==> config.mk <==
export PLATFORM = ihp-sg13g2
export DESIGN_NAME = pipe_hazard_unit_flat
export DESIGN_NICKNAME = d
export VERILOG_FILES = /design/src/rtl/pipe_hazard_unit_if.sv /design/src/rtl/pipe_hazard_unit.sv /design/src/flat_wrapper.sv
export SDC_FILE = /design/constraint.sdc
export NUM_CORES = 1
export LEC_CHECK = 0
export BUFFER_PORTS_ARGS = -buffer_cell sg13g2_buf_2
export CORE_UTILIZATION = 44
export CTS_CLUSTER_SIZE = 6
export DETAILED_ROUTE_END_ITERATION = 10
export PLACE_DENSITY = 0.67
export SLEW_MARGIN = 20
export SYNTH_ARGS = -nofsm -noshare
export SYNTH_HDL_FRONTEND = slang
export SYNTH_SLANG_ARGS = --single-unit
==> constraint.sdc <==
create_clock -name clk -period 2.75 [get_ports clk]
set_input_delay 0.55 -clock clk [delete_from_list [all_inputs] [get_ports clk]]
set_output_delay 0.55 -clock clk [all_outputs]
set_load 0.02 [all_outputs]
==> src/rtl/pipe_hazard_unit_if.sv <==
// Interface bundling the OF-stage decode inputs, branch/freeze controls and
// the hazard unit's stall, flush, forwarding and statistics outputs.
interface pipe_hazard_unit_if #(
   parameter int REG_AW  = 4,
   parameter int NUM_SRC = 2,
   parameter int CNT_W   = 16
);

   logic                        of_valid;
   logic [NUM_SRC*REG_AW-1:0]   of_src;
   logic [NUM_SRC-1:0]          of_src_used;
   logic [REG_AW-1:0]           of_dst;
   logic                        of_is_wb;
   logic                        of_is_ld;
   logic                        ex_branch_taken;
   logic                        ext_stall;

   logic                        stall_if;
   logic                        bubble_of_ex;
   logic                        flush_if_of;
   logic [NUM_SRC*2-1:0]        fwd_sel;
   logic [CNT_W-1:0]            stall_count;
   logic [CNT_W-1:0]            flush_count;

   // Pipeline side: supplies decode info and controls, observes hazard results
   modport master (
      output of_valid, of_src, of_src_used, of_dst, of_is_wb, of_is_ld,
      output ex_branch_taken, ext_stall,
      input  stall_if, bubble_of_ex, flush_if_of, fwd_sel,
      input  stall_count, flush_count
   );

   // Hazard unit side
   modport slave (
      input  of_valid, of_src, of_src_used, of_dst, of_is_wb, of_is_ld,
      input  ex_branch_taken, ext_stall,
      output stall_if, bubble_of_ex, flush_if_of, fwd_sel,
      output stall_count, flush_count
   );

endinterface

==> src/rtl/pipe_hazard_unit.sv <==
// Interlock and forwarding controller for the 5-stage SimpleRisc pipeline.
// Keeps a shadow scoreboard of the EX/MA/RW destinations, raises load-use
// stalls and branch flushes, and registers per-source forwarding selects.
module pipe_hazard_unit #(
   parameter int REG_AW  = 4,
   parameter int NUM_SRC = 2,
   parameter int CNT_W   = 16
) (
   input logic             clk,
   input logic             reset,
   pipe_hazard_unit_if.slave hz
);

   // Operand source codes for the EX-stage muxes; the producer has moved one
   // stage further by the time the consumer reaches EX.
   typedef enum logic [1:0] {
      FWD_RF  = 2'd0,
      FWD_MA  = 2'd1,
      FWD_RW  = 2'd2,
      FWD_LWB = 2'd3
   } fwd_sel_e;

   typedef struct packed {
      logic              valid;
      logic              wb;
      logic [REG_AW-1:0] dst;
      logic              is_ld;
   } sb_entry_t;

   localparam logic [CNT_W-1:0] CNT_ONE = 1;

   sb_entry_t               ex_e;
   sb_entry_t               ma_e;
   sb_entry_t               rw_e;
   logic [NUM_SRC*2-1:0]    fwd_q;
   logic [CNT_W-1:0]        stall_cnt;
   logic [CNT_W-1:0]        flush_cnt;

   logic [NUM_SRC*2-1:0]    sel_next;
   logic                    load_use;
   logic                    flush;
   logic                    stall;
   logic                    unused_rw_ld;

   // The oldest slot's load flag has no consumer; it is kept so every slot
   // carries the same record.
   assign unused_rw_ld = rw_e.is_ld;

   // Match each used source against the scoreboard, youngest producer first,
   // and flag a load-use hazard when the matching EX producer is a load.
   always_comb begin
      logic [REG_AW-1:0] src;
      logic              rd;
      logic              hit_ex;
      logic              hit_ma;
      logic              hit_rw;
      sel_next = '0;
      load_use = 1'b0;
      src      = '0;
      rd       = 1'b0;
      hit_ex   = 1'b0;
      hit_ma   = 1'b0;
      hit_rw   = 1'b0;
      for (int i = 0; i < NUM_SRC; i++) begin
         src    = hz.of_src[i*REG_AW +: REG_AW];
         rd     = hz.of_valid && hz.of_src_used[i];
         hit_ex = rd && ex_e.valid && ex_e.wb && (ex_e.dst == src);
         hit_ma = rd && ma_e.valid && ma_e.wb && (ma_e.dst == src);
         hit_rw = rd && rw_e.valid && rw_e.wb && (rw_e.dst == src);
         if (hit_ex) begin
            if (ex_e.is_ld) begin
               load_use = 1'b1;
            end else begin
               sel_next[2*i +: 2] = FWD_MA;
            end
         end else if (hit_ma) begin
            sel_next[2*i +: 2] = FWD_RW;
         end else if (hit_rw) begin
            sel_next[2*i +: 2] = FWD_LWB;
         end
      end
   end

   // A taken branch wins over a load-use stall, and a global freeze masks both.
   // While reset is held every control output is forced low.
   always_comb begin
      flush           = hz.ex_branch_taken && !hz.ext_stall;
      stall           = load_use && !flush && !hz.ext_stall;
      hz.stall_if     = !reset && (hz.ext_stall || stall);
      hz.bubble_of_ex = !reset && !hz.ext_stall && (flush || load_use);
      hz.flush_if_of  = !reset && flush;
   end

   // Advance the scoreboard on every unfrozen edge; a stall or flush puts a
   // bubble into EX and clears the select registered for it.
   always_ff @(posedge clk or posedge reset) begin
      if (reset) begin
         ex_e  <= '0;
         ma_e  <= '0;
         rw_e  <= '0;
         fwd_q <= '0;
      end else if (!hz.ext_stall) begin
         rw_e <= ma_e;
         ma_e <= ex_e;
         if (stall || flush) begin
            ex_e  <= '0;
            fwd_q <= '0;
         end else begin
            ex_e.valid <= hz.of_valid;
            ex_e.wb    <= hz.of_is_wb;
            ex_e.dst   <= hz.of_dst;
            ex_e.is_ld <= hz.of_is_ld;
            fwd_q      <= sel_next;
         end
      end
   end

   // Saturating statistics: load-use stall cycles and taken-branch flushes.
   always_ff @(posedge clk or posedge reset) begin
      if (reset) begin
         stall_cnt <= '0;
         flush_cnt <= '0;
      end else if (!hz.ext_stall) begin
         if (stall && (stall_cnt != '1)) begin
            stall_cnt <= stall_cnt + CNT_ONE;
         end
         if (flush && (flush_cnt != '1)) begin
            flush_cnt <= flush_cnt + CNT_ONE;
         end
      end
   end

   assign hz.fwd_sel     = fwd_q;
   assign hz.stall_count = stall_cnt;
   assign hz.flush_count = flush_cnt;

endmodule

==> src/flat_wrapper.sv <==
// flat-port wrapper written by rule: the top's interface ports become plain ports
module pipe_hazard_unit_flat 
#(
   parameter int REG_AW  = 4,
   parameter int NUM_SRC = 2,
   parameter int CNT_W   = 16
)
  (clk, reset, hz_of_valid, hz_of_src, hz_of_src_used, hz_of_dst, hz_of_is_wb, hz_of_is_ld, hz_ex_branch_taken, hz_ext_stall, hz_stall_if, hz_bubble_of_ex, hz_flush_if_of, hz_fwd_sel, hz_stall_count, hz_flush_count);
  pipe_hazard_unit_if #(.REG_AW(REG_AW), .NUM_SRC(NUM_SRC), .CNT_W(CNT_W)) hz_i ();
  input logic clk;
  input logic reset;
  input wire logic [$bits(hz_i.of_valid)-1:0] hz_of_valid;
  input wire logic [$bits(hz_i.of_src)-1:0] hz_of_src;
  input wire logic [$bits(hz_i.of_src_used)-1:0] hz_of_src_used;
  input wire logic [$bits(hz_i.of_dst)-1:0] hz_of_dst;
  input wire logic [$bits(hz_i.of_is_wb)-1:0] hz_of_is_wb;
  input wire logic [$bits(hz_i.of_is_ld)-1:0] hz_of_is_ld;
  input wire logic [$bits(hz_i.ex_branch_taken)-1:0] hz_ex_branch_taken;
  input wire logic [$bits(hz_i.ext_stall)-1:0] hz_ext_stall;
  output wire logic [$bits(hz_i.stall_if)-1:0] hz_stall_if;
  output wire logic [$bits(hz_i.bubble_of_ex)-1:0] hz_bubble_of_ex;
  output wire logic [$bits(hz_i.flush_if_of)-1:0] hz_flush_if_of;
  output wire logic [$bits(hz_i.fwd_sel)-1:0] hz_fwd_sel;
  output wire logic [$bits(hz_i.stall_count)-1:0] hz_stall_count;
  output wire logic [$bits(hz_i.flush_count)-1:0] hz_flush_count;
  assign hz_i.of_valid = hz_of_valid;
  assign hz_i.of_src = hz_of_src;
  assign hz_i.of_src_used = hz_of_src_used;
  assign hz_i.of_dst = hz_of_dst;
  assign hz_i.of_is_wb = hz_of_is_wb;
  assign hz_i.of_is_ld = hz_of_is_ld;
  assign hz_i.ex_branch_taken = hz_ex_branch_taken;
  assign hz_i.ext_stall = hz_ext_stall;
  assign hz_stall_if = hz_i.stall_if;
  assign hz_bubble_of_ex = hz_i.bubble_of_ex;
  assign hz_flush_if_of = hz_i.flush_if_of;
  assign hz_fwd_sel = hz_i.fwd_sel;
  assign hz_stall_count = hz_i.stall_count;
  assign hz_flush_count = hz_i.flush_count;
  pipe_hazard_unit #(.REG_AW(REG_AW), .NUM_SRC(NUM_SRC), .CNT_W(CNT_W)) u_core (.clk(clk), .reset(reset), .hz(hz_i));
endmodule
== Word-level counts from Yosys, hierarchy flattened ==
Index checks and enable logic that the tools add are counted.

* Add/subtract/negate cells: 2
* Reductions and logical operators: 37
* Multiply operators: 0
* Bitwise gates (word level): 1
* Shift-type cells: 0
* Muxes and demuxes: 13
* Equality and inequality tests: 8
* Order comparisons: 0
* Div/mod/pow operators: 0

{| class="wikitable"
|+ Operators with widths
! kind !! count
|-
| 16-bit by 1-bit adder with 16-bit output (second input constant) || 2
|-
| 16-bit != test (second input constant) || 2
|-
| 1-bit logical AND || 29
|-
| 4-bit equality test || 6
|-
| 2-bit two-way mux || 6
|-
| 7-bit two-way mux || 1
|-
| 1-bit two-way mux || 5
|-
| 4-bit two-way mux || 1
|-
| 2-bit AND reduction || 2
|-
| 1-bit logical NOT || 3
|-
| 1-bit logical OR || 3
|-
| 1-bit inverter || 1
|}

* Memories: 0
* Bits in registers: 55
* Input port bits: 21
* Bits in read-only memories: 0
* Latch bits: 0
* Output and inout port bits: 39
* Memory bits (writable): 0
* Word-level logic and storage cells: 74

== Depth between registers and ports, before layout ==
Gate-level depths: netlist of run 1.

* Depth after elaboration: 11
* Depth in mapped cells: 7

== Least setup slack after synthesis of run 1 ==
OpenSTA, ideal clock, no wires.

* Kind: input to output
* From: in reset
* To: out hz_bubble_of_ex
* Cell stages on the path: 2
* Setup slack: 0.486 ns
* Path buffers: 0
* Data arrival time: 1.714 ns
* Cells stage by stage: inv_1 > and3_1

* Word-level cells in the longest chain between the ends: 3

{| class="wikitable"
|+ RTL lines
! element !! line !! source
|-
| from (decl) || flat_wrapper.sv:11 || <nowiki>input logic reset;</nowiki>
|-
| 1-bit logical NOT || pipe_hazard_unit.sv:90 || <nowiki>hz.bubble_of_ex = !reset && !hz.ext_stall && (flush || load_use);</nowiki>
|-
| 1-bit logical AND (2 in a row) || pipe_hazard_unit.sv:90 ||
|-
| to (decl) || flat_wrapper.sv:21 || <nowiki>output wire logic [$bits(hz_i.bubble_of_ex)-1:0] hz_bubble_of_ex;</nowiki>
|}

No other way between the ends.

== Final worst setup path of run 1 ==
* From: in hz_of_src[2]
* To: out hz_stall_if

* Word-level cells in the longest chain between the ends: 9

{| class="wikitable"
|+ RTL lines
! element !! line !! source
|-
| from (decl) || flat_wrapper.sv:13 || <nowiki>input wire logic [$bits(hz_i.of_src)-1:0] hz_of_src;</nowiki>
|-
| 4-bit equality test * || pipe_hazard_unit.sv:67 || <nowiki>hit_ex = rd && ex_e.valid && ex_e.wb && (ex_e.dst == src);</nowiki>
|-
| 1-bit logical AND * || pipe_hazard_unit.sv:67 ||
|-
| 1-bit two-way mux * || pipe_hazard_unit.sv:70 || <nowiki>if (hit_ex) begin</nowiki>
|-
| 1-bit two-way mux || pipe_hazard_unit.sv:71 || <nowiki>if (ex_e.is_ld) begin</nowiki>
|-
| 1-bit two-way mux * || pipe_hazard_unit.sv:70 ||
|-
| 1-bit logical AND * (2 in a row) || pipe_hazard_unit.sv:88 || <nowiki>stall = load_use && !flush && !hz.ext_stall;</nowiki>
|-
| 1-bit logical OR * || pipe_hazard_unit.sv:89 || <nowiki>hz.stall_if = !reset && (hz.ext_stall || stall);</nowiki>
|-
| 1-bit logical AND * || pipe_hazard_unit.sv:89 ||
|-
| to (decl) || flat_wrapper.sv:20 || <nowiki>output wire logic [$bits(hz_i.stall_if)-1:0] hz_stall_if;</nowiki>
|}

Mark *: on every way between the ends. The rest lies on a longest branch, timed or not.

==> results.ini, run 1 <==
[outcome]
status = finished clean

[placed_design]
hpwl_um = 7310
portBuffers = 59
gp_congestion = 0.515
place_area_mm2 = 0.00579
dp.cells = 354

[worst_setup_path]
reg2reg_depth = 6
critPathLaunchType = input port
crit_path_end_kind = output pin
arrival_ns = 1.58
critPathRequiredTime_ns = 2.20
worst-path-max-fanout = 8
path_class = in2out

[sta]
report.final.slew_viol_count = 0
fin_crit_sh_pct = 77.3
tightestPinTransition_ns = 0.354
maxSlewHeadroom_pct = 85.9
skew_ns = 0.00608
finalSetupTns_ns = 0
rsz0062_at_grt = false
hold_slack_ns = 0.293
finalSetupViolCount = 0
fmax_mhz = 470
hold_viol = 0
period_minus_slack_ns = 2.13
drv_fanout = 0

[synthesis]
yosysMostFrequentCell = dfrbpq_1
yosys_warnings = 1
ys_types = 30
ys_seq_area_share_pct = 51.6
yosysTopAreaCellShare_pct = 51.6
ys.flop_type = dfrbpq_1
syn_area_per_cell_um2 = 18.2
synthesis.area_mm2 = 0.00523
synth_nets = 308
yosysTopAreaCell = dfrbpq_1
yosys-top-cells-count = 55 x dfrbpq_1, 39 x nand2_1, 25 x xor2_1
synthCells = 287
ys_seq_elements = 55
synthTopCellsByArea = dfrbpq_1 52%, xor2_1 6.9%, mux2_1 5.9%, xnor2_1 5.6%, nand2_1 5.4%

[grt]
antenna_found_initial = 0
grt_use_total_pct = 6.58
grt_pass1_vias = 2360
grt_max_degree = 9
grt_first_pass_wirelength_um = 15100
grt-ovfl-total = 0

[route]
ant_nets = 0
vias_per_cell = 6.09
metal2_length_um = 5060
drtIter0Drc = 189
wirelength_um = 9340
drtPass1Iterations = 4
route.metal3.wl_um = 4180
wire_per_inst_um = 25.6
dr_total_vias = 2216
drc_errors = 0
wl_metal4_um = 97

[clock_tree]
clock-sinks = 55
clk_pin_slew_ns = 0.05
cts_resized = 0
cts_tree = done
htree_levels = 3
insertion_delay_ns = 0.24
cts_buffers = 9
cts_max_path_buffers = 2
cts_root_buffer = buf_4
holdBufCountCts = 0
postCtsSetupBuffers = 0

[final_layout]
syn_to_final_growth_pct = 13.4
layout.nets = 386
drive_gt1_share_pct = 21.7
final_area_mm2 = 0.00592
layout.cells.non_filler = 364
regArea_mm2 = 0.00269
diodes = 0
multi_input_area_mm2 = 0.00238
fillers = 664

[power]
ir_drop_mv = 1.70
p_leak_nw = 372
cellPowerDensity_mw_per_mm2 = 288

[min_path]
holdCritPathClass = reg2reg
holdPathStages = 1

[floorplan]
die_area_mm2 = 0.0207
initial_core_util_pct = 45.5
num_tap_cells = 0
die_y_um = 144
fp.coreArea_mm2 = 0.0115
io_pins = 60
die_w_um = 144
rows = 28

[job]
maxCapViolCount = 0

-- flip-flops by register name, summed over array words and instances, names as in the netlist --
signal                 flops
u_core.hz.flush_count     16
u_core.hz.stall_count     16
u_core.ex_e                7
u_core.ma_e                6
u_core.rw_e                6
u_core.hz.fwd_sel          4
-- report_power, final --
part / switching (mW) / total [mW] / internal (mW)
sequential: 0.0552 / 1.23 / 1.17
combinational: 0.101 / 0.190 / 0.0887
clock: 0.165 / 0.287 / 0.122
total: 0.321 / 1.70 / 1.38
-- per-stage QoR --
stage | power [mW] | utilization (%) | setup WS, ns
floorplan | 1.35 | - | 0.486
global placement | 1.43 | 50.4 | 0.663
detailed placement | 1.43 | 50.4 | 0.637
finish | 1.70 | 51.6 | 0.623
global route | 1.77 | 51.6 | 0.532
CTS | 1.72 | 51.6 | 0.634
-- metal layers --
layer / vias to the layer above / GRT usage (%) / share of wire, %
Metal5: - / 0 / 0
Metal4: 0 / 0 / 1.0
Metal3: 22 / 10.2 / 45
Metal2: 1005 / 16.9 / 54
Metal1: 1189 / - / -
-- area by class of cell --
type                    count  share of cell area (%)
clock buffers               9                    2.21
inverters                  12                    1.10
flip-flops and latches     55                    45.5
repair buffers             75                    11.0
multi-input cells         212                    40.1
clock inverters             1                  0.0919
-- cells by family after synthesis --
logic type                share of synthesized area [%]
and+or+nand+nor                                    22.3
DFF                                                51.6
xor gates and xnor gates                           12.5
AOI/OAI and AO/OA                                  4.79
buffers and inverters                              2.95
muxes                                              5.90
-- critical path: stages --
cell	delay, ns
buf_2	0.08
xor2_1	0.11
nor3_2	0.16
a22oi_1	0.26
nand3b_1	0.16
a21oi_1	0.13
buf_2	0.13
-- layout by cell type, fill, tap and decap left out, types with 9 or more instances in the layout --
cell,n
o21ai_1,15
nand3_1,15
xnor2_1,20
xor2_1,25
nand2_1,39
nand4_1,13
buf_2,59
nor3_1,9
inv_1,13
mux2_1,17
dfrbpq_1,55
buf_1,16
buf_4,9
nor4_1,15
-- final timing paths --
path | startpoint | endpoint | slack (ns)
worst min register to register | u_core.hz.stall_count[8]$_DFFE_PP0P_ | u_core.hz.stall_count[8]$_DFFE_PP0P_ | 0.29
min in group asynchronous | reset | u_core.hz.stall_count[13]$_DFFE_PP0P_ | 0.62
worst max-delay path | hz_of_src[2] | hz_stall_if | 0.62
max in group asynchronous | reset | u_core.ma_e[2]$_DFFE_PP0N_ | 1.58
worst min-delay path | u_core.hz.stall_count[8]$_DFFE_PP0P_ | u_core.hz.stall_count[8]$_DFFE_PP0P_ | 0.29
worst max register to register | u_core.ex_e[3]$_DFFE_PP0N_ | u_core.hz.stall_count[9]$_DFFE_PP0P_ | 1.30
Power figures use the tool's default switching activity.
==> run 2: changes to the inputs <==
==> constraint.sdc (replaced) <==
create_clock -name clk -period 2.11 [get_ports clk]
set_input_delay 0.422 -clock clk [delete_from_list [all_inputs] [get_ports clk]]
set_output_delay 0.422 -clock clk [all_outputs]
set_load 0.02 [all_outputs]
==> run 2 against run 1 <==
  * Register-to-register slack worse by 0.66 ns
  * Die area unchanged
  * First-iteration DRC count fell by 47%
  * Sequential share of layout area is 0.056 points lower
  * Critical path depth stayed put
  * Non-clock buffer count rose by 1
  * Final cell count is 0.27% higher
  * Total power is 30% higher
  * Design area grew 0.12%
  * Flip-flop and latch count did not move
  * Wire length down 4.5%
  * Largest cell class unchanged
  * Sequential power up 30%
  * Critical endpoint unchanged
==> results.ini, run 2 (synthesized netlist as in run 1, its figures left out) <==
[clock_tree]
holdBufCountCts = 0  ; unchanged
insertion_delay_ns = 0.24  ; about the same
postCtsSetupBuffers = 0  ; unchanged
cts_buffers = 9  ; unchanged
cts_tree = done  ; unchanged
clk_pin_slew_ns = 0.05  ; about the same
clock-sinks = 55  ; unchanged
cts_root_buffer = buf_4  ; unchanged
cts_max_path_buffers = 2  ; unchanged
cts_resized = 0  ; unchanged
htree_levels = 3  ; unchanged

[grt]
grt_use_total_pct = 6.21  ; was 6.58%
grt_first_pass_wirelength_um = 14500  ; was 15100 µm
antenna_found_initial = 0  ; unchanged
grt_max_degree = 9  ; unchanged
grt_pass1_vias = 2400  ; was 2360
grt-ovfl-total = 0  ; unchanged

[sta]
finalSetupViolCount = 0  ; unchanged
hold_viol = 0  ; unchanged
rsz0062_at_grt = false  ; unchanged
drv_fanout = 0  ; unchanged
fmax_mhz = 576
finalSetupTns_ns = 0  ; unchanged
skew_ns = 0.00508  ; was 0.00608 ns
period_minus_slack_ns = 1.73
tightestPinTransition_ns = 0.314  ; was 0.354 ns
setup_ws_ns = 0.375  ; was 0.623 ns
fin_crit_sh_pct = 82.2
report.final.slew_viol_count = 0  ; unchanged
hold_slack_ns = 0.290  ; was 0.293 ns
maxSlewHeadroom_pct = 87.5  ; was 85.9%

[route]
dr_total_vias = 2189  ; was 2216
vias_per_cell = 6.00  ; was 6.09
ant_nets = 0  ; unchanged
drtPass1Iterations = 4  ; unchanged
wl_metal4_um = 58  ; was 97 µm
wirelength_um = 8920  ; was 9340 µm
drtIter0Drc = 100  ; was 189
route.metal3.wl_um = 4030  ; was 4180 µm
wire_per_inst_um = 24.4  ; was 25.6 µm
drc_errors = 0  ; unchanged
metal2_length_um = 4830  ; was 5060 µm

[floorplan]
rows = 28  ; unchanged
num_tap_cells = 0  ; unchanged
die_area_mm2 = 0.0207  ; unchanged
fp.coreArea_mm2 = 0.0115  ; unchanged
io_pins = 60  ; unchanged
die_w_um = 144  ; unchanged
die_y_um = 144  ; unchanged
initial_core_util_pct = 45.5  ; unchanged

[placed_design]
portBuffers = 59  ; unchanged
dpl_worst_slack_ns = 0.390  ; was 0.637 ns
place_area_mm2 = 0.00580  ; was 0.00579 mm²
hpwl_um = 7140  ; was 7310 µm
gp_congestion = 0.512  ; was 0.515

[worst_setup_path]
crit_top_cell = buf_2  ; unchanged
path_class = in2out  ; unchanged
worst-path-max-fanout = 4  ; was 8
critPathLaunchType = input port  ; unchanged
crit_path_end_kind = output pin  ; unchanged
arrival_ns = 1.31  ; was 1.58 ns
critPathRequiredTime_ns = 1.69  ; was 2.20 ns
path_cells = buf_2 -> xor2_1 -> nor3_2 -> a22oi_1 -> nand3b_1 -> a21oi_1 -> buf_2  ; unchanged
critical-path-max-stage-delay_ns = 0.16  ; was 0.26 ns
critical-path-slowest-cell = nor3_2  ; was a22oi_1

[power]
ir_drop_mv = 3.49  ; was 1.70 mV
p_leak_nw = 373  ; was 372 nW
cellPowerDensity_mw_per_mm2 = 373  ; was 288 mW/mm²

[final_layout]
syn_to_final_growth_pct = 13.5  ; was 13.4%
final_area_mm2 = 0.00593  ; was 0.00592 mm²
final_cell_mix = 59 x buf_2, 55 x dfrbpq_1, 39 x nand2_1  ; unchanged
final_common_cell = buf_2  ; unchanged
final_util_pct = 51.7  ; was 51.6%
layout.nets = 387  ; was 386
diodes = 0  ; unchanged
drive_gt1_share_pct = 21.6  ; was 21.7%

[outcome]
status = finished clean  ; unchanged

[job]
maxCapViolCount = 0  ; unchanged

[min_path]
holdCritPathClass = reg2reg  ; unchanged

## run 2: area by class of cell
cell class	count	area (µm²)
Fill cell	643	5550
Sequential cell	55	2690
Multi-Input combinational cell	212	2380
Timing Repair Buffer	76	659
Clock buffer	9	131
Inverter	12	65.3
Clock inverter	1	5.44
## run 2: critical path, delay by kind of cell
kind	cells	cell delay, ns
and+or+nand+nor	2	0.31
AOI/OAI and AO/OA	2	0.26
buffers and inverters	2	0.19
xor gates and xnor gates	1	0.11
## run 2: final timing paths
path | depth (start not counted) | end | start | slack, ns
hold / removal | 1 | u_core.hz.stall_count[8]$_DFFE_PP0P_ | u_core.hz.stall_count[8]$_DFFE_PP0P_ | 0.29
min in group asynchronous | 2 | u_core.hz.stall_count[13]$_DFFE_PP0P_ | reset | 0.49
max in group asynchronous | 4 | u_core.ex_e[4]$_DFFE_PP0N_ | reset | 1.09
setup / recovery | 7 | hz_stall_if | hz_of_src[1] | 0.38
setup reg to reg | 7 | u_core.hz.stall_count[10]$_DFFE_PP0P_ | u_core.ex_e[2]$_DFFE_PP0N_ | 0.64
hold reg to reg | 1 | u_core.hz.stall_count[8]$_DFFE_PP0P_ | u_core.hz.stall_count[8]$_DFFE_PP0P_ | 0.29
## run 2: metal layers
metal	up-vias	global-route usage [%]	share of wire, %
Metal1	1194	-	-
Metal2	979	15.1	54
Metal3	16	10.3	45
Metal4	0	0	0.65
Metal5	-	0	0
## run 2: where the power goes
part,internal (mW),total [mW],switching (mW)
clock network,0.159,0.370,0.211
logic,0.116,0.246,0.131
registers,1.53,1.60,0.0715
## run 2: metrics by stage
stage,std cells,power (mW)
global route,365,2.30
detailed placement,355,1.87
floorplan,287,1.76
global placement,355,1.86
finish,365,2.21
CTS,365,2.23
==> run 3: changes to the inputs <==
==> constraint.sdc (replaced) <==
create_clock -name clk -period 1.7 [get_ports clk]
set_input_delay 0.34 -clock clk [delete_from_list [all_inputs] [get_ports clk]]
set_output_delay 0.34 -clock clk [all_outputs]
set_load 0.02 [all_outputs]
==> run 3 against run 2 <==
  * Die area is the same
  * Design area grew 1.8%
  * Sequential power grew 24%
  * Total power grew 25%
==> results.ini, run 3 (synthesized netlist as in run 1, its figures left out) <==
[outcome]
status = finished clean  ; unchanged

[clock_tree]
htree_levels = 3  ; unchanged
holdBufCountCts = 0  ; unchanged
cts_root_buffer = buf_4  ; unchanged
cts_tree = done  ; unchanged
cts_max_path_buffers = 2  ; unchanged
clk_pin_slew_ns = 0.05  ; about the same
insertion_delay_ns = 0.23  ; was 0.24 ns
cts_buffers = 9  ; unchanged
clock-sinks = 55  ; unchanged

[route]
vias_per_cell = 6.04  ; was 6.00
ant_nets = 0  ; unchanged
wire_per_inst_um = 24.5  ; was 24.4 µm
drtPass1Iterations = 4  ; unchanged
drc_errors = 0  ; unchanged
wirelength_um = 9270  ; was 8920 µm
drtIter0Drc = 172  ; was 100
dr_total_vias = 2282  ; was 2189

[sta]
report.final.slew_viol_count = 0  ; unchanged
finalSetupViolCount = 0  ; unchanged
period_minus_slack_ns = 1.57
rsz0062_at_grt = false  ; unchanged
fmax_mhz = 635
drv_fanout = 0  ; unchanged
finalSetupTns_ns = 0  ; unchanged
skew_ns = 0.00397  ; was 0.00508 ns
hold_viol = 0  ; unchanged
maxSlewHeadroom_pct = 86.9  ; was 87.5%
tightestPinTransition_ns = 0.329  ; was 0.314 ns
fin_crit_sh_pct = 92.6

[worst_setup_path]
critical-path-slowest-cell = dfrbpq_2  ; was nor3_2
crit_buf_inv = 1  ; was 2
path_cells = xor2_1 -> nor3_2 -> a22oi_1 -> nand3b_1 -> a21oi_1 -> buf_2  ; was buf_2 -> xor2_1 -> nor3_2 -> a22oi_1 -> nand3b_1 -> a21oi_1 -> buf_2
critPathLaunchType = register  ; was input port
worst_path_dominant_cell_family = simple AND/OR/NAND/NOR gates  ; unchanged
path_class = reg2out  ; was in2out
worst-path-max-fanout = 4  ; unchanged
critPathRequiredTime_ns = 1.36  ; was 1.69 ns
crit_path_end_kind = output pin  ; unchanged
critical-path-max-stage-delay_ns = 0.21  ; was 0.16 ns
arrival_ns = 1.23  ; was 1.31 ns

[floorplan]
die_area_mm2 = 0.0207  ; unchanged
initial_core_util_pct = 45.5  ; unchanged
io_pins = 60  ; unchanged
die_y_um = 144  ; unchanged
num_tap_cells = 0  ; unchanged
rows = 28  ; unchanged
fp.coreArea_mm2 = 0.0115  ; unchanged
die_w_um = 144  ; unchanged

[power]
swShare_pct = 18.9  ; was 18.7%
p_leak_nw = 363  ; was 373 nW
p_comb_share_pct = 11.5  ; was 11.1%
cellPowerDensity_mw_per_mm2 = 458  ; was 373 mW/mm²
p_int_mw = 2.24  ; was 1.80 mW
pwr-share-clk_pct = 16.8  ; was 16.7%
ir_drop_mv = 4.13  ; was 3.49 mV
p_seq_share_pct = 71.7  ; was 72.2%
p_sw_mw = 0.523  ; was 0.413 mW

[grt]
grt_pass1_vias = 2453  ; was 2400
antenna_found_initial = 0  ; unchanged
grt-ovfl-total = 0  ; unchanged
grt_max_degree = 9  ; unchanged
grt_use_total_pct = 6.39  ; was 6.21%
grt_first_pass_wirelength_um = 15000  ; was 14500 µm

[job]
maxCapViolCount = 0  ; unchanged

[placed_design]
gp_congestion = 0.512  ; about the same
hpwl_um = 7460  ; was 7140 µm
portBuffers = 59  ; unchanged
dp.cells = 360  ; was 355

[final_layout]
final_cell_mix = 60 x buf_2, 51 x dfrbpq_1, 38 x nand2_1  ; was 59 x buf_2, 55 x dfrbpq_1, 39 x nand2_1
multi_input_area_mm2 = 0.00238  ; about the same
regArea_mm2 = 0.00270  ; was 0.00269 mm²
final_common_cell = buf_2  ; unchanged
fillers = 679  ; was 643
diodes = 0  ; unchanged
drive_gt1_share_pct = 22.8  ; was 21.6%
syn_to_final_growth_pct = 15.6  ; was 13.5%
layout.cells.non_filler = 378  ; was 365
layout.nets = 400  ; was 387

[min_path]
holdCritPathClass = in2reg  ; was reg2reg

run 3: changes by cell type in the layout (fill, tap and decap cells not counted):
cell,change
inv_2,+1
dfrbpq_1,-4
nand2_1,-1
nand2_2,+1
buf_2,+1
buf_1,+12
inv_1,-1
dfrbpq_2,+4
run 3: layout make-up:
type	count	area share (%)
Multi-Input combinational cell	212	39.4
Timing Repair Buffer	89	12.5
Clock buffer	9	2.16
Inverter	12	1.11
Clock inverter	1	0.0901
Sequential cell	55	44.7
run 3: repair_timing:
item | 4_1_cts | 5_1_grt
setup endpoints to repair | 0 | 2
gates resized for setup | 0 | 5
setup buffers | 0 | 8
run 3: metrics by stage:
| step | cell area, µm² | worst slack, ns | utilization (%) | hold slack (ns) | total power, mW |
|---|---|---|---|---|---|
| after floorplan | 5230 | 0.240 | - | 0.277 | 2.18 |
| after global placement | 5840 | 0.100 | 50.8 | 0.280 | 2.31 |
| after detailed placement | 5840 | 0.0519 | 50.8 | 0.280 | 2.32 |
| after CTS | 5970 | 0.0360 | 52.0 | 0.265 | 2.78 |
| after global routing | 6040 | 0.00504 | 52.6 | 0.262 | 2.87 |
| final | 6040 | 0.126 | 52.6 | 0.277 | 2.77 |
run 3: metal layers:
metal	wire, µm	part of all wire (%)	vias to the layer above	global-route usage, %
Metal4	120	1.3	2	0.0905
Metal3	4230	46	34	10.5
Metal2	4900	53	1024	15.5
Metal1	-	-	1222	-
Metal5	12	0.13	-	0
run 3: path summary, 6_finish.rpt:
kind / start / end / slack (ns) / cells after the start
worst max-delay path: u_core.ex_e[1]$_DFFE_PP0N_ / hz_stall_if / 0.13 / 6
worst min-delay path: hz_of_dst[3] / u_core.ex_e[4]$_DFFE_PP0N_ / 0.28 / 3
worst max register to register: u_core.ex_e[1]$_DFFE_PP0N_ / u_core.hz.stall_count[3]$_DFFE_PP0P_ / 0.29 / 7
worst min register to register: u_core.hz.stall_count[8]$_DFFE_PP0P_ / u_core.hz.stall_count[8]$_DFFE_PP0P_ / 0.29 / 1
max in group asynchronous: reset / u_core.hz.stall_count[8]$_DFFE_PP0P_ / 0.73 / 5
min in group asynchronous: reset / u_core.hz.flush_count[7]$_DFFE_PP0P_ / 0.37 / 2
run 3: worst register-to-register path: cells and delay by family (launching register included):
| family | cells | stage delay (ns) |
|---|---|---|
| flops | 1 | 0.21 |
| xor+xnor | 2 | 0.30 |
| buf+inv | 2 | 0.29 |
| simple gates | 2 | 0.36 |
| compound gates | 1 | 0.12 |
run 3: power groups by stage:
stage,Clock [mW],Combinational (mW),Sequential (mW)
3_3_place_gp,0,0.307,2.00
4_1_cts,0.481,0.314,1.98
6_report,0.465,0.317,1.98
5_1_grt,0.527,0.347,2.00
3_5_place_dp,0,0.315,2.01
2_1_floorplan,0,0.157,2.03
